`src/rtl/rv_fetch_pkg.sv`:
```
// Shared types and constants for the RV32I instruction fetch stage.
package rv_fetch_pkg;

  typedef enum logic [1:0] {
    FETCH = 2'd0,
    WAIT  = 2'd1,
    HOLD  = 2'd2,
    DRAIN = 2'd3
  } fetch_state_e;

  localparam logic [31:0] NOP_INSTR        = 32'h0000_0013;
  localparam logic [31:0] PC_INC           = 32'd4;
  localparam logic [31:0] DEFAULT_RESET_PC = 32'h0000_0000;

  // Instruction fetches are always word aligned; low two bits are dropped.
  function automatic logic [31:0] align_word(input logic [31:0] addr);
    return {addr[31:2], 2'b00};
  endfunction

endpackage

```
`src/rtl/fetch_pc_reg.sv`:
```
// Fetch program counter: redirect target (word aligned) wins over the sequential increment.
module fetch_pc_reg
  import rv_fetch_pkg::*;
#(
  parameter int              XLEN     = 32,
  parameter logic [XLEN-1:0] RESET_PC = DEFAULT_RESET_PC
) (
  input  logic            clk_i,
  input  logic            rst_ni,
  input  logic            redirect_i,
  input  logic [XLEN-1:0] redirect_pc_i,
  input  logic            inc_i,
  output logic [XLEN-1:0] fetch_pc_o
);

  logic [XLEN-1:0] fetch_pc_d;
  logic [XLEN-1:0] fetch_pc_q;

  // Next fetch address selection.
  always_comb begin
    fetch_pc_d = fetch_pc_q;
    if (redirect_i) begin
      fetch_pc_d = align_word(redirect_pc_i);
    end else if (inc_i) begin
      fetch_pc_d = fetch_pc_q + PC_INC;
    end else begin
      fetch_pc_d = fetch_pc_q;
    end
  end

  // PC state register.
  always_ff @(posedge clk_i or negedge rst_ni) begin
    if (!rst_ni) begin
      fetch_pc_q <= RESET_PC;
    end else begin
      fetch_pc_q <= fetch_pc_d;
    end
  end

  assign fetch_pc_o = fetch_pc_q;

endmodule

```
`src/rtl/instr_fetch_unit.sv`:
```
// RV32I fetch stage: one outstanding imem request, a single holding register
// toward decode, and redirect-driven flushing of in-flight and held words.
module instr_fetch_unit
  import rv_fetch_pkg::*;
#(
  parameter logic [31:0] RESET_PC = DEFAULT_RESET_PC,
  parameter int          XLEN     = 32
) (
  input  logic            clk,
  input  logic            rst_n,
  output logic            imem_req_valid,
  input  logic            imem_req_ready,
  output logic [XLEN-1:0] imem_req_addr,
  input  logic            imem_rsp_valid,
  input  logic [XLEN-1:0] imem_rsp_data,
  input  logic            imem_rsp_err,
  input  logic            redirect_valid,
  input  logic [XLEN-1:0] redirect_pc,
  output logic            instr_valid,
  input  logic            instr_ready,
  output logic [XLEN-1:0] instr_word,
  output logic [XLEN-1:0] instr_pc,
  output logic            instr_fault
);

  fetch_state_e    state_d, state_q;
  logic [XLEN-1:0] pend_pc_d, pend_pc_q;
  logic            instr_valid_d, instr_valid_q;
  logic [XLEN-1:0] instr_word_d, instr_word_q;
  logic [XLEN-1:0] instr_pc_d, instr_pc_q;
  logic            instr_fault_d, instr_fault_q;
  logic [XLEN-1:0] fetch_pc;
  logic            req_fire;

  assign imem_req_valid = rst_n & (state_q == FETCH);
  assign imem_req_addr  = fetch_pc;
  assign req_fire       = imem_req_valid & imem_req_ready;

  fetch_pc_reg #(
    .XLEN     (XLEN),
    .RESET_PC (RESET_PC)
  ) u_fetch_pc_reg (
    .clk_i         (clk),
    .rst_ni        (rst_n),
    .redirect_i    (redirect_valid),
    .redirect_pc_i (redirect_pc),
    .inc_i         (req_fire),
    .fetch_pc_o    (fetch_pc)
  );

  // Next-state and holding-register update; redirect overrides every other event.
  always_comb begin
    state_d       = state_q;
    pend_pc_d     = pend_pc_q;
    instr_valid_d = instr_valid_q;
    instr_word_d  = instr_word_q;
    instr_pc_d    = instr_pc_q;
    instr_fault_d = instr_fault_q;
    case (state_q)
      FETCH: begin
        if (req_fire) begin
          pend_pc_d = fetch_pc;
        end else begin
          pend_pc_d = pend_pc_q;
        end
        if (redirect_valid) begin
          state_d = req_fire ? DRAIN : FETCH;
        end else if (req_fire) begin
          state_d = WAIT;
        end else begin
          state_d = FETCH;
        end
      end
      WAIT: begin
        if (redirect_valid) begin
          state_d = imem_rsp_valid ? FETCH : DRAIN;
        end else if (imem_rsp_valid) begin
          instr_word_d  = imem_rsp_data;
          instr_pc_d    = pend_pc_q;
          instr_fault_d = imem_rsp_err;
          instr_valid_d = 1'b1;
          state_d       = HOLD;
        end else begin
          state_d = WAIT;
        end
      end
      HOLD: begin
        if (redirect_valid || instr_ready) begin
          instr_valid_d = 1'b0;
          state_d       = FETCH;
        end else begin
          state_d = HOLD;
        end
      end
      DRAIN: begin
        // The stale response is discarded whether or not a new redirect arrives.
        if (imem_rsp_valid) begin
          state_d = FETCH;
        end else begin
          state_d = DRAIN;
        end
      end
      default: begin
        state_d = FETCH;
      end
    endcase
    if (redirect_valid) begin
      instr_valid_d = 1'b0;
      instr_fault_d = 1'b0;
    end else begin
      instr_valid_d = instr_valid_d;
      instr_fault_d = instr_fault_d;
    end
  end

  // State and decode-facing output registers.
  always_ff @(posedge clk or negedge rst_n) begin
    if (!rst_n) begin
      state_q       <= FETCH;
      pend_pc_q     <= '0;
      instr_valid_q <= 1'b0;
      instr_word_q  <= NOP_INSTR;
      instr_pc_q    <= '0;
      instr_fault_q <= 1'b0;
    end else begin
      state_q       <= state_d;
      pend_pc_q     <= pend_pc_d;
      instr_valid_q <= instr_valid_d;
      instr_word_q  <= instr_word_d;
      instr_pc_q    <= instr_pc_d;
      instr_fault_q <= instr_fault_d;
    end
  end

  assign instr_valid = instr_valid_q;
  assign instr_word  = instr_word_q;
  assign instr_pc    = instr_pc_q;
  assign instr_fault = instr_fault_q;

endmodule

```
`config.mk`:
```
export PLATFORM = asap7
export DESIGN_NAME = instr_fetch_unit
export DESIGN_NICKNAME = d
export VERILOG_FILES = /design/src/rtl/rv_fetch_pkg.sv /design/src/rtl/fetch_pc_reg.sv /design/src/rtl/instr_fetch_unit.sv
export SDC_FILE = /design/constraint.sdc
export NUM_CORES = 1
export LEC_CHECK = 0
export BUFFER_PORTS_ARGS = -buffer_cell BUFx2_ASAP7_75t_R
export CAP_MARGIN = 30
export CORE_ASPECT_RATIO = 1.2
export CORE_MARGIN = 1
export CORE_UTILIZATION = 30
export CORNER = TC
export CTS_BUF_LIST = BUFx16f_ASAP7_75t_R
export DETAILED_ROUTE_END_ITERATION = 8
export SYNTH_ARGS = -nofsm -noshare
export SYNTH_HDL_FRONTEND = slang
export SYNTH_SLANG_ARGS = --single-unit
```
`constraint.sdc`:
```
# times in ps, capacitances in fF
create_clock -name clk -period 380 [get_ports clk]
set_clock_uncertainty 15 [all_clocks]
set_input_delay 57 -clock clk [delete_from_list [all_inputs] [get_ports clk]]
set_output_delay 57 -clock clk [all_outputs]
set_load 1 [all_outputs]
```
* Word level (Yosys, flattened, before mapping)
Cells that the tools add are included.
** Word-level totals
- Register bits :: 132
- Output and inout bits :: 99
- Logic and storage cells :: 43
** Cells by class
- Add/sub/neg operators :: 1
- Equality and inequality tests :: 5
- Multiplexer cells :: 17
- Bitwise logic cells :: 3
- Reductions and logical operators :: 10
** Operators with widths (number)
- two-way mux 32 bit :: 2
- adder 32 x 3 -> 32 bit (second input constant) :: 1
- two-way mux 2 bit :: 6
- case mux 2 bit (4 select lines) :: 1
- two-way mux 1 bit :: 7
- inequality test 3 bit (second input constant) :: 2
- AND reduction 3 bit :: 2
- nonzero test 2 bit :: 3
- equality test 2 bit (second input constant) :: 2
- AND reduction 2 bit :: 2
- nonzero test 3 bit :: 1
- bitwise AND 1 bit :: 2
- equality test 2 x 1 -> 1 bit (second input constant) :: 1
- logical NOT 2 bit :: 1
- case mux 1 bit (2 select lines) :: 1
- logical OR 1 bit :: 1
- NOT 1 bit :: 1

* Depth between registers and ports, before layout
Gate-level depths: netlist of the first run.
- Depth in word-level cells :: 6
- Mapped depth :: 8
- Gate-level depth less buffers :: 5

* By module
From an unflattened synthesis of the first run, not the netlist that was laid out.
** Second synthesis, totals
- Cells, all modules :: 647
- Area, all modules :: 96.374 um^2
** By module, submodules not included
- instr_fetch_unit :: times used 1, cells an instance 411, area an instance 64.094 um^2
- fetch_pc_reg :: times used 1, cells an instance 236, area an instance 32.280 um^2

* Worst setup path before layout of the first run
Ideal clock, no wire load.
- Kind :: reg2reg
- From :: register u_fetch_pc_reg.fetch_pc_q[5], in the netlist u_fetch_pc_reg.fetch_pc_o[5]
- To :: register u_fetch_pc_reg.fetch_pc_q[15], in the netlist u_fetch_pc_reg.fetch_pc_o[15]
- Library setup time :: 8.4 ps
- Arrival :: 287.8 ps
- Required time :: 356.6 ps
- Path slack :: 68.8 ps
- Cell stages (with the launch flop) :: 7
- Buffers on the path :: 1
- Cell sequence :: DFFASRHQNx1 OR4x1 BUFx6f OR3x2 OR3x2 OA211x2 AO21x2
** On the way
- Cells in the longest elaborated chain, start to end :: 3
** RTL lines
- start: declaration :: line fetch_pc_reg.sv:17 : logic [XLEN-1:0] fetch_pc_q;
- start signal: assignment :: line fetch_pc_reg.sv:36 : fetch_pc_q <= fetch_pc_d;
- adder 32 x 3 -> 32 bit :: line fetch_pc_reg.sv:25 : fetch_pc_d = fetch_pc_q + PC_INC;
- two-way mux 32 bit :: line fetch_pc_reg.sv:24 : end else if (inc_i) begin
- two-way mux 32 bit :: line fetch_pc_reg.sv:22 : if (redirect_i) begin
Every way passes these cells. The select of a mux whose other input is x is not followed.
A chain may end at the register's enable or synchronous reset.

* Worst setup path in the final report of the first run
- From :: register u_fetch_pc_reg.fetch_pc_q[16], in the netlist u_fetch_pc_reg.fetch_pc_o[16]
- To :: register u_fetch_pc_reg.fetch_pc_q[28], in the netlist u_fetch_pc_reg.fetch_pc_o[28]
Same word-level chain as after synthesis.

==> impl_results.rst, run 1 <==
.. list-table::
   :header-rows: 1

   * - Metric
     - Value
   * - Status
     - finished clean
   * - Number of rows created at floorplan
     - approximately 70
   * - Final instance area
     - approximately 120 sq um
   * - Least-Margin Pin Slew
     - ~220 ps
   * - Clock tree from TritonCTS
     - done
   * - Distinct cell type count of the synthesized netlist
     - 40
   * - Post-detailed-route via-to-cell ratio
     - about 6
   * - Routability-driven placement congestion ratio
     - around 0.53
   * - Area share of the leading cell type in the synthesized netlist
     - 0.539
   * - Largest cells by area after synthesis
     - DFFASRHQNx1_ASAP7_75t_R (54%), OA21x2_ASAP7_75t_R (7.6%), NAND2x1_ASAP7_75t_R (6.4%), AO21x1_ASAP7_75t_R (5.7%), INVx1_ASAP7_75t_R (4.8%)
   * - Number of primary I/O pins
     - 170
   * - Critical Path Start Type
     - flip-flop
   * - Instance count of the mapped netlist
     - 602
   * - Kind of cell adding the most delay to the critical path
     - simple AND/OR/NAND/NOR gates
   * - Number of antenna diodes
     - 0
   * - Fraction of the yosys area taken by sequential cells
     - 0.539
   * - H-tree levels
     - 4
   * - Number of buffer and inverter instances along the worst setup path
     - 0
   * - Longest individual stage delay on the worst path
     - around 84 ps
   * - Dpl hpwl
     - 1.46 mm
   * - RR Endpoint
     - u_fetch_pc_reg.fetch_pc_o[28]
   * - Setup-failing EPs final
     - 0
   * - Final layout net count
     - between 900 and 1000
   * - Die area
     - around 370 sq um
   * - Endpoint class of the critical path
     - flip-flop
   * - Layer carrying the most global-route usage
     - M2
   * - Total negative slack for setup checks
     - 0 ps
   * - Unrepaired setup endpoints after global routing
     - false
   * - Remaining global-route overflow
     - 0
   * - Number of buffer cells added on primary ports
     - around 160
   * - Largest voltage drop on the vdd net
     - 0.00536 V
   * - Setup repair bufs after CTS
     - 0
   * - Global Route M2 Usage
     - 0.153
   * - Top cell by count, worst path
     - OR5x1_ASAP7_75t_R
   * - Crit path max-delay cell type
     - DFFASRHQNx1_ASAP7_75t_R
   * - Seq. cell area
     - ~48 sq um
   * - Final hold viol count
     - 0
   * - FF+latch count, synth
     - roughly 130
   * - Post-route fraction of the period consumed by the critical path
     - 0.892
   * - Number of sinks handled by clock tree synthesis
     - roughly 130
   * - GR Util All Layers
     - 0.0678
   * - Detailed-route wire length
     - slightly above 2 mm
   * - Pwr/cell area
     - between 10000 and 15000 mW/mm^2
   * - Top cell type by total area after synthesis
     - DFFASRHQNx1_ASAP7_75t_R
   * - Proportion of layout cells with a drive suffix above 1
     - 0.381
   * - Maximum Capacitance Violations
     - 0
   * - DRT Pass-1 Iters
     - 3
   * - Synthesized cell area
     - roughly 89 sq um
   * - Overall via count from detail_route
     - 6317
   * - Placed inst area
     - 109 sq um
   * - Launch instance of the worst min-delay path
     - redirect_pc[29]
   * - Area growth from synthesis to final layout
     - 30.6%
   * - Pin count of the biggest net entering global routing
     - roughly 120
   * - CTS Buf Count
     - 17
   * - Final total power
     - roughly 1700 uW
   * - Quantity of gates resized following cts
     - 0
   * - Initial Util
     - 0.304
   * - Worst flop-to-flop path startpoint
     - u_fetch_pc_reg.fetch_pc_o[16]
   * - Biggest fanout along the worst timing path
     - 8
   * - Via count of the first global-routing pass
     - 5936
   * - Total DRC errors in the routed layout
     - 0
   * - Clock slew at the register clock pins of the worst setup and hold paths
     - between 10 and 15 ps
   * - Worst reg-to-reg path cell count
     - 5
   * - WHS Path Cells
     - 2
   * - Slew margin rel.
     - 0.320
   * - Worst hold slack across all endpoints
     - about 4.4 ps
   * - Routed WL per cell
     - 1.93 um
   * - Count of fill cells added during filler insertion
     - about 1500
   * - Worst EP required
     - between 400 and 500 ps
   * - Die span in y
     - between 20 and 25 um
   * - CP Class
     - flip-flop to flip-flop
   * - Reg-to-reg setup timing slack
     - 41 ps
   * - Worst min-delay path class
     - primary input to flip-flop
   * - Hold EP
     - u_fetch_pc_reg.fetch_pc_o[29]
   * - Wire length of the first global-routing pass
     - 3.15 mm
   * - Avg Synthesized Cell Area
     - around 0.15 sq um
   * - Die X-Extent
     - approximately 18 um
   * - Multi-input combinational cell area
     - 33.7 sq um
   * - Min Clock Period, post-route
     - about 340 ps
   * - Post-route ant nets
     - 0
   * - Floorplan Core Area
     - 292 sq um
   * - Initial DRC count
     - 132
   * - Clock root buffer
     - BUFx16f_ASAP7_75t_R
   * - M3 track utilization from global routing
     - 0.132
   * - Max Transition Viols Final
     - 0
   * - Syn. warnings
     - 1
   * - Crit path DAT
     - about 360 ps
   * - Global-route M4 utilization
     - 0.0212
   * - Leakage power
     - between 0.07 and 0.08 uW
   * - Cts-stage hold buffer count
     - 10
   * - Achievable frequency
     - roughly 3000 MHz
   * - Clock latency on the worst-skew pair
     - about 61 ps
   * - Deepest clock path buffer count
     - 2
   * - Cells along the critical path
     - OR5x1 -> OR4x1 -> OR5x1 -> NAND2x1 -> AO22x1
-- cell type report --
class,instances,area share
Tie cell,130,0.0491
Clock buffer,17,0.0471
Clock inverter,14,0.00718
Timing Repair Buffer,187,0.122
Inverter,98,0.0370
Tap cell,138,0.0348
Multi-Input combinational cell,339,0.291
Sequential cell,126,0.412
-- metal layers --
layer	share of wire	vias to the layer above	routed length [um]
M7	0	-	0
M2	0.40	3472	804
M4	0.074	109	150
M6	0	0	0
M5	0.048	0	98
M3	0.48	320	975
M1	-	2416	-
-- Yosys cell counts --
| cell type | n |
|---|---|
| AND2x2_ASAP7_75t_R | 45 |
| AND3x1_ASAP7_75t_R | 5 |
| AND3x2_ASAP7_75t_R | 1 |
| AND4x1_ASAP7_75t_R | 3 |
| AND5x1_ASAP7_75t_R | 4 |
| AO21x1_ASAP7_75t_R | 58 |
| AO21x2_ASAP7_75t_R | 1 |
| AO221x1_ASAP7_75t_R | 1 |
| AO22x1_ASAP7_75t_R | 5 |
| AO22x2_ASAP7_75t_R | 1 |
| AO32x1_ASAP7_75t_R | 1 |
| AOI211x1_ASAP7_75t_R | 3 |
| AOI21x1_ASAP7_75t_R | 1 |
| AOI221x1_ASAP7_75t_R | 1 |
| AOI22x1_ASAP7_75t_R | 1 |
| BUFx2_ASAP7_75t_R | 31 |
| BUFx3_ASAP7_75t_R | 4 |
| BUFx6f_ASAP7_75t_R | 2 |
| DFFASRHQNx1_ASAP7_75t_R | 126 |
| INVx1_ASAP7_75t_R | 98 |
| NAND2x1_ASAP7_75t_R | 65 |
| NAND3x1_ASAP7_75t_R | 1 |
| NOR2x1_ASAP7_75t_R | 4 |
| NOR3x1_ASAP7_75t_R | 5 |
| OA211x2_ASAP7_75t_R | 4 |
| OA21x2_ASAP7_75t_R | 66 |
| OA22x2_ASAP7_75t_R | 1 |
| OAI21x1_ASAP7_75t_R | 10 |
| OR2x2_ASAP7_75t_R | 3 |
| OR2x4_ASAP7_75t_R | 1 |
| OR3x1_ASAP7_75t_R | 15 |
| OR3x2_ASAP7_75t_R | 2 |
| OR4x1_ASAP7_75t_R | 16 |
| OR4x2_ASAP7_75t_R | 1 |
| OR5x1_ASAP7_75t_R | 5 |
| OR5x2_ASAP7_75t_R | 1 |
| TIEHIx1_ASAP7_75t_R | 1 |
| TIELOx1_ASAP7_75t_R | 1 |
| XNOR2x1_ASAP7_75t_R | 1 |
| XNOR2x2_ASAP7_75t_R | 7 |
-- worst register-to-register path: stages, from the launching register on --
cell and delay (ps):
DFFASRHQNx1_ASAP7_75t_R 84, OR5x1_ASAP7_75t_R 69, OR4x1_ASAP7_75t_R 53, OR5x1_ASAP7_75t_R 56
NAND2x1_ASAP7_75t_R 14, AO22x1_ASAP7_75t_R 23
-- where the power goes --
part           switching, uW  internal, uW
clock                    183           314
sequential              70.6           568
combinational            223           291
-- registers in the layout, summed over array words and instances (netlist names) --
signal / flops
instr_word: 32
pend_pc_q: 30
state_q: 2
instr_pc: 30
instr_valid: 1
instr_fault: 1
u_fetch_pc_reg.fetch_pc_o: 30
-- cell families (layout without fill, tap and decap cells) --
family / Yosys count / count (layout) / synth area share
AND/OR/NAND/NOR: 177 / 177 / 0.187
AO/OA/AOI/OAI: 154 / 154 / 0.178
buffers and inverters: 135 / 316 / 0.0810
flip-flops: 126 / 126 / 0.539
XOR/XNOR: 8 / 8 / 0.0146
other: 2 / 130 / 0.000986
-- layout by cell type, fill, tap and decap left out, types with 5 or more instances in the layout --
master / instances
BUFx2_ASAP7_75t_R: 172
DFFASRHQNx1_ASAP7_75t_R: 126
TIEHIx1_ASAP7_75t_R: 126
INVx1_ASAP7_75t_R: 103
OA21x2_ASAP7_75t_R: 66
NAND2x1_ASAP7_75t_R: 65
AO21x1_ASAP7_75t_R: 58
AND2x2_ASAP7_75t_R: 45
BUFx16f_ASAP7_75t_R: 17
OR4x1_ASAP7_75t_R: 16
OR3x1_ASAP7_75t_R: 15
BUFx3_ASAP7_75t_R: 11
OAI21x1_ASAP7_75t_R: 10
XNOR2x2_ASAP7_75t_R: 7
NOR3x1_ASAP7_75t_R: 5
OR5x1_ASAP7_75t_R: 5
AO22x1_ASAP7_75t_R: 5
AND3x1_ASAP7_75t_R: 5
INVx2_ASAP7_75t_R: 5
-- worst max-delay path by stage --
stage / start / to / slack (ps) / depth (start not counted)
4_1_cts: u_fetch_pc_reg.fetch_pc_o[16] / u_fetch_pc_reg.fetch_pc_o[28] / 41 / 5
3_3_place_gp: u_fetch_pc_reg.fetch_pc_o[16] / u_fetch_pc_reg.fetch_pc_o[28] / 52 / 5
5_1_grt: u_fetch_pc_reg.fetch_pc_o[16] / u_fetch_pc_reg.fetch_pc_o[28] / 37 / 5
6_report: u_fetch_pc_reg.fetch_pc_o[16] / u_fetch_pc_reg.fetch_pc_o[28] / 41 / 5
3_5_place_dp: u_fetch_pc_reg.fetch_pc_o[16] / u_fetch_pc_reg.fetch_pc_o[28] / 50 / 5
2_1_floorplan: u_fetch_pc_reg.fetch_pc_o[5] / u_fetch_pc_reg.fetch_pc_o[15] / 69 / 6
-- per-stage QoR --
step	setup slack, ps	utilization	std cells
after floorplan	68.8	-	730
after global placement	52.2	0.373	1008
after detailed placement	50.3	0.373	1008
after CTS	41.1	0.397	1049
after global routing	36.7	0.397	1049
final	41.2	0.397	1049
(Power assumes the default switching activity.)
==> run 2: changes to the inputs <==
--- a/config.mk
+++ b/config.mk
@@ -8,7 +8,7 @@
 export BUFFER_PORTS_ARGS = -buffer_cell BUFx2_ASAP7_75t_R
 export CAP_MARGIN = 30
 export CORE_ASPECT_RATIO = 1.2
-export CORE_MARGIN = 1
+export CORE_MARGIN = 2
 export CORE_UTILIZATION = 30
 export CORNER = TC
 export CTS_BUF_LIST = BUFx16f_ASAP7_75t_R
==> constraint.sdc (replaced) <==
# times in ps, capacitances in fF
create_clock -name clk -period 380 [get_ports clk]
set_clock_uncertainty 15 [all_clocks]
set_input_delay 57 -clock clk [delete_from_list [all_inputs] [get_ports clk]]
set_output_delay 57 -clock clk [all_outputs]
set_load 5 [all_outputs]
==> run 2 against run 1 <==
  * The run now ends with negative hold slack unresolved
  * Register-to-register slack worse by 4 ps
  * Cell count is 1.0% higher
  * First-iteration DRC count up 21%
  * Largest power group is now combinational cells
  * Highest routed layer unchanged
  * Clock-buffer cell count did not move
  * Non-clock buffer count rose by 10
  * Largest cell class unchanged
  * Clock power grew 2%
  * Worst hold slack got worse by 4.5 ps
  * Critical path depth is 1 higher
==> impl_results.rst, run 2 (synthesized netlist as in run 1, its figures left out) <==
.. list-table::
   :header-rows: 1

   * - Metric
     - Value
   * - Min Clock Period, post-route
     - between 300 and 400 ps
   * - Initial DRC count
     - between 150 and 200
   * - Clock slew at the register clock pins of the worst setup and hold paths
     - 12 ps
   * - Wire length of the first global-routing pass
     - about 3.3 mm
   * - Final worst-path setup slack
     - approximately 37 ps
   * - Cells along the critical path
     - NAND2x1 -> OR2x2 -> NOR2x1 -> BUFx10 -> NAND2x1 -> OA21x2
   * - Top cell by count, worst path
     - NAND2x1_ASAP7_75t_R
   * - Worst min-delay path class
     - primary input to flip-flop
   * - Post-detailed-route via-to-cell ratio
     - between 6 and 7
   * - Die X-Extent
     - 19.7 um
   * - Worst EP required
     - roughly 410 ps
   * - H-tree levels
     - 4
   * - Status
     - finished with violations
   * - WHS Path Cells
     - 2
   * - Remaining global-route overflow
     - 0
   * - Clock tree from TritonCTS
     - done
   * - Clock root buffer
     - BUFx16f_ASAP7_75t_R
   * - Placement-stage worst setup slack
     - around 54 ps
   * - Crit path max-delay cell type
     - DFFASRHQNx1_ASAP7_75t_R
   * - Final layout net count
     - 980
   * - Floorplan Core Area
     - slightly below 300 sq um
   * - Number of antenna diodes
     - 0
   * - Number of buffer cells added on primary ports
     - ~160
   * - DRT Pass-1 Iters
     - 4
   * - Most used cells in the layout excluding fill and tap cells
     - BUFx2_ASAP7_75t_R (185), DFFASRHQNx1_ASAP7_75t_R (126), TIEHIx1_ASAP7_75t_R (126)
   * - Endpoint class of the critical path
     - flip-flop
   * - Post-route fraction of the period consumed by the critical path
     - 0.903
   * - Die span in y
     - 22.8 um
   * - Overall via count from detail_route
     - between 6000 and 7000
   * - Pwr/cell area
     - 15700 mW/mm^2
   * - Critical Path Start Type
     - flip-flop
   * - Post-route ant nets
     - 0
   * - Area growth from synthesis to final layout
     - 32.0%
   * - Worst flop-to-flop path startpoint
     - state_q[1]
   * - Dpl hpwl
     - approximately 1.6 mm
   * - Proportion of layout cells with a drive suffix above 1
     - 0.394
   * - RR Endpoint
     - instr_pc[13]
   * - Die area
     - 450 sq um
   * - GR Util All Layers
     - 0.0585
   * - Routed WL per cell
     - ~2.1 um
   * - Crit path DAT
     - approximately 370 ps
   * - Worst hold slack across all endpoints
     - -0.0827 ps
   * - Hold EP
     - instr_word[26]
   * - Final total power
     - around 1800 uW
   * - Clock latency on the worst-skew pair
     - ~62 ps
   * - CP Class
     - flip-flop to flip-flop
   * - Flip-flop count of the largest register, all copies and words added
     - 32
   * - Reg-to-reg setup timing slack
     - around 37 ps
   * - Detailed-route wire length
     - ~2.2 mm
   * - Number of rows created at floorplan
     - just under 70
   * - Slew margin rel.
     - 0.390
   * - Achievable frequency
     - 2910 MHz
   * - Worst reg-to-reg path cell count
     - 6
   * - Max Transition Viols Final
     - 0
   * - Maximum Capacitance Violations
     - 0
   * - Total DRC errors in the routed layout
     - 0
   * - Least-Margin Pin Slew
     - 195 ps
   * - Routability-driven placement congestion ratio
     - roughly 0.54
   * - Number of buffer and inverter instances along the worst setup path
     - 1
   * - CTS Buf Count
     - 17
   * - Violations in the final reports
     - negative hold slack
   * - Setup-failing EPs final
     - 0
   * - Initial Util
     - 0.305
   * - Largest voltage drop on the vdd net
     - about 0.0055 V
   * - Most frequent standard cell in the layout excluding fill and tap cells
     - BUFx2_ASAP7_75t_R
   * - Number of primary I/O pins
     - 170
   * - Biggest fanout along the worst timing path
     - 91
   * - Leakage power
     - a little under 0.08 uW
   * - Unrepaired setup endpoints after global routing
     - false
   * - Kind of cell adding the most delay to the critical path
     - simple AND/OR/NAND/NOR gates
   * - Deepest clock path buffer count
     - 2
   * - Number of sinks handled by clock tree synthesis
     - 126
   * - Pin count of the biggest net entering global routing
     - around 100
   * - Longest individual stage delay on the worst path
     - about 78 ps
   * - Final hold viol count
     - 2
   * - Via count of the first global-routing pass
     - around 5700
   * - Launch instance of the worst min-delay path
     - imem_rsp_data[26]
   * - Total negative slack for setup checks
     - 0 ps
==> run 2: cell types whose count changed in the layout (fill, tap and decap cells not counted), moves of 3 or more <==
cell	change
INVx1_ASAP7_75t_R	-3
BUFx10_ASAP7_75t_R	+3
BUFx3_ASAP7_75t_R	-5
BUFx2_ASAP7_75t_R	+13
==> run 2: per-stage QoR <==
stage / instances / util / area, sq um
6_report: 1060 / 0.403 / 117
5_1_grt: 1060 / 0.403 / 117
4_1_cts: 1042 / 0.398 / 116
3_5_place_dp: 1005 / 0.374 / 109
3_3_place_gp: 1005 / 0.374 / 109
2_1_floorplan: 730 / - / 94.3
==> run 2: where the power goes <==
part / leakage (uW) / switching [uW] / internal, uW
logic: 0.0473 / 389 / 298
registers: 0.0227 / 72.1 / 568
clock network: 0.00967 / 190 / 316
total: 0.0796 / 650 / 1180
==> run 2: area by class of cell <==
type | count | area (sq um)
well taps | 138 | 4.02
clock inverters | 15 | 0.991
clock buffers | 17 | 5.45
multi-input cells | 339 | 33.8
tie cells | 130 | 5.69
fillers | 1507 | 174
repair buffers | 197 | 15.1
inverters | 98 | 4.29
flip-flops and latches | 126 | 47.8
==> run 2: repair_timing <==
action,CTS,global route
hold buffers,5,18
gates resized for setup,0,2
setup buffers,0,0
endpoints found under the hold margin,7,18
endpoints found under the setup margin,0,11
==> run 2: layer usage <==
metal  GRT usage  wire [um]  vias up
M1             -          -     2437
M2         0.127        857     3535
M3         0.111       1030      364
M4        0.0291        223      103
M5        0.0208         93        0
M6             0          0        0
M7             0          0        -
==> run 2: how the worst max path moves through the flow <==
stage                                             start                       endpoint  slack [ps]  depth (start not counted)
after floorplan            u_fetch_pc_reg.fetch_pc_o[5]  u_fetch_pc_reg.fetch_pc_o[15]          69                          6
after global placement    u_fetch_pc_reg.fetch_pc_o[16]  u_fetch_pc_reg.fetch_pc_o[27]          55                          5
after detailed placement  u_fetch_pc_reg.fetch_pc_o[16]  u_fetch_pc_reg.fetch_pc_o[28]          54                          5
after CTS                 u_fetch_pc_reg.fetch_pc_o[16]  u_fetch_pc_reg.fetch_pc_o[27]          51                          5
after global routing                         state_q[1]                   instr_pc[14]          29                          6
final                                        state_q[1]                   instr_pc[13]          37                          6
==> run 2: worst reg2reg max path, stage delays in order, from the launching register on <==
cell	delay, ps
DFFASRHQNx1_ASAP7_75t_R	78
NAND2x1_ASAP7_75t_R	38
OR2x2_ASAP7_75t_R	32
NOR2x1_ASAP7_75t_R	18
BUFx10_ASAP7_75t_R	46
NAND2x1_ASAP7_75t_R	71
OA21x2_ASAP7_75t_R	26
==> run 3: changes to the inputs <==
--- a/config.mk
+++ b/config.mk
@@ -11,7 +11,7 @@
 export CORE_MARGIN = 2
 export CORE_UTILIZATION = 30
 export CORNER = TC
-export CTS_BUF_LIST = BUFx16f_ASAP7_75t_R
+export CTS_BUF_LIST = BUFx2_ASAP7_75t_R BUFx4_ASAP7_75t_R BUFx8_ASAP7_75t_R
 export DETAILED_ROUTE_END_ITERATION = 8
 export SYNTH_ARGS = -nofsm -noshare
 export SYNTH_HDL_FRONTEND = slang
==> run 3 against run 2 <==
  * Sequential share of layout area down 1.6 points
  * Critical endpoint unchanged
  * Utilization up 1.6 points
  * Cell count up 9.1%
  * The run now ends clean
  * Clock power down 35%
  * First-iteration DRC count up 18%
  * Sequential cell count unchanged
  * Power down 8.8%
  * Fmax down 0.44%
  * Register-to-register slack worse by 2 ps
  * Die area unchanged
  * Cell area up 4.0%
  * Largest cell class unchanged
==> impl_results.rst, run 3 (synthesized netlist as in run 1, its figures left out) <==
.. list-table::
   :header-rows: 1

   * - Metric
     - Value
   * - Achievable frequency
     - approximately 2900 MHz
   * - Post-route fraction of the period consumed by the critical path
     - 0.907
   * - CP Class
     - flip-flop to flip-flop
   * - Least-Margin Pin Slew
     - roughly 200 ps
   * - Worst min-delay path class
     - primary input to flip-flop
   * - Deepest clock path buffer count
     - 2
   * - Number of primary I/O pins
     - 170
   * - Overall via count from detail_route
     - 6856
   * - Count of fill cells added during filler insertion
     - 1503
   * - Maximum Capacitance Violations
     - 0
   * - CTS Buf Count
     - 17
   * - Critical Path Start Type
     - flip-flop
   * - M3 Wirelength
     - 1.06 mm
   * - Detailed-route wire length
     - around 2.2 mm
   * - Placed inst area
     - between 100 and 150 sq um
   * - Clock latency on the worst-skew pair
     - approximately 80 ps
   * - Min Clock Period, post-route
     - around 340 ps
   * - Largest voltage drop on the vdd net
     - 0.00453 V
   * - Final hold viol count
     - 0
   * - Top cell by count, worst path
     - NAND2x1_ASAP7_75t_R
   * - Multi-input combinational cell area
     - 33.9 sq um
   * - Flip-flop count of the largest register, all copies and words added
     - 32
   * - Final instance area
     - roughly 120 sq um
   * - Dpl hpwl
     - 1.61 mm
   * - Reg-to-reg setup timing slack
     - about 35 ps
   * - Number of rows created at floorplan
     - slightly below 70
   * - Slew margin rel.
     - 0.367
   * - Clock slew at the register clock pins of the worst setup and hold paths
     - approximately 17 ps
   * - Via count of the first global-routing pass
     - around 6200
   * - Number of sinks handled by clock tree synthesis
     - approximately 130
   * - Die span in y
     - about 23 um
   * - Crit path DAT
     - just under 400 ps
   * - Wire length of the first global-routing pass
     - 3.45 mm
   * - Initial Util
     - 0.305
   * - Biggest fanout along the worst timing path
     - 91
   * - Total DRC errors in the routed layout
     - 0
   * - Leakage power
     - 0.0818 uW
   * - Cells along the critical path
     - NAND2x1 -> OR2x2 -> NOR2x1 -> BUFx10 -> NAND2x1 -> OA21x2
   * - Kind of cell adding the most delay to the critical path
     - simple AND/OR/NAND/NOR gates
   * - Die area
     - about 450 sq um
   * - Wire length on M2
     - between 800 and 900 um
   * - H-tree levels
     - 4
   * - Proportion of layout cells with a drive suffix above 1
     - 0.455
   * - Number of buffer cells added on primary ports
     - 163
   * - Clock root buffer
     - BUFx4_ASAP7_75t_R
   * - Post-route ant nets
     - 0
   * - Setup repair bufs after CTS
     - 0
   * - Total negative slack for setup checks
     - 0 ps
   * - GR Util All Layers
     - 0.0600
   * - Setup-failing EPs final
     - 0
   * - Unrepaired setup endpoints after global routing
     - false
   * - Number of antenna diodes
     - 0
   * - Endpoint class of the critical path
     - flip-flop
   * - Clock tree from TritonCTS
     - done
   * - Longest individual stage delay on the worst path
     - approximately 80 ps
   * - Pin count of the biggest net entering global routing
     - ~100
   * - Routed WL per cell
     - 1.94 um
   * - Initial DRC count
     - roughly 190
   * - Post-detailed-route via-to-cell ratio
     - a little under 6
   * - Area growth from synthesis to final layout
     - 37.3%
   * - Crit path max-delay cell type
     - DFFASRHQNx1_ASAP7_75t_R
   * - Max Transition Viols Final
     - 0
   * - Die X-Extent
     - ~20 um
   * - Most used cells in the layout excluding fill and tap cells
     - BUFx2_ASAP7_75t_R (283), DFFASRHQNx1_ASAP7_75t_R (126), TIEHIx1_ASAP7_75t_R (126)
   * - Remaining global-route overflow
     - 0
   * - Floorplan Core Area
     - around 290 sq um
   * - Seq. cell area
     - 47.8 sq um
   * - Final layout net count
     - between 1000 and 1500
   * - Worst EP required
     - 426 ps
   * - Highest signal layer in the routed design
     - M5
   * - M4 wire len
     - between 150 and 200 um
   * - DRT Pass-1 Iters
     - 4
   * - Pwr/cell area
     - approximately 14000 mW/mm^2
   * - Number of buffer and inverter instances along the worst setup path
     - 1
   * - Most frequent standard cell in the layout excluding fill and tap cells
     - BUFx2_ASAP7_75t_R
   * - Routability-driven placement congestion ratio
     - between 0.5 and 0.6
   * - Status
     - finished clean
[run 3: path summary, 6_finish.rpt]
path / from / endpoint / depth (start not counted)
worst max-delay path: state_q[1] / instr_pc[13] / 6
worst min-delay path: instr_ready / instr_valid / 4
worst max register to register: state_q[1] / instr_pc[13] / 6
worst min register to register: pend_pc_q[9] / instr_pc[9] / 2
max in group asynchronous: rst_n / instr_word[1] / 5
min in group asynchronous: rst_n / state_q[0] / 4
[run 3: through the flow]
stage | setup slack [ps] | hold WS, ps | total power, uW | std cells | util
detailed placement | 53.7 | 46.9 | 1340 | 1005 | 0.374
global route | 27.5 | 0.187 | 1740 | 1156 | 0.419
finish | 35.2 | 6.16 | 1670 | 1156 | 0.419
floorplan | 68.8 | 15.3 | 1150 | 730 | -
global placement | 54.8 | 46.9 | 1330 | 1005 | 0.374
CTS | 49.3 | 1.08 | 1690 | 1154 | 0.418
[run 3: layout make-up]
cell class | count | area share
Sequential cell | 126 | 0.392
Multi-Input combinational cell | 339 | 0.278
Timing Repair Buffer | 293 | 0.181
Tie cell | 130 | 0.0467
Inverter | 98 | 0.0352
Tap cell | 138 | 0.0330
Clock buffer | 20 | 0.0265
Clock inverter | 12 | 0.00694
[run 3: tightest hold or removal path, stage by stage]
cell                 delay (ps)
BUFx2_ASAP7_75t_R            13
BUFx2_ASAP7_75t_R            17
AO21x1_ASAP7_75t_R           19
AOI21x1_ASAP7_75t_R          10
[run 3: what timing repair did]
item	CTS	global route
hold buffers	117	2
endpoints found under the setup margin	0	11
endpoints found under the hold margin	80	5
resized for setup	0	4
[run 3: where the power goes]
group	internal, uW	total (uW)	leakage [uW]	switching, uW
Clock	171	329	0.00518	158
Combinational	311	704	0.0539	393
Sequential	566	639	0.0227	73.2
[run 3: metal layers]
layer	track usage	up-vias
M1	-	2629
M5	0.0213	0
M4	0.0227	107
M3	0.117	382
M2	0.133	3738
M7	0	-
M6	0	0
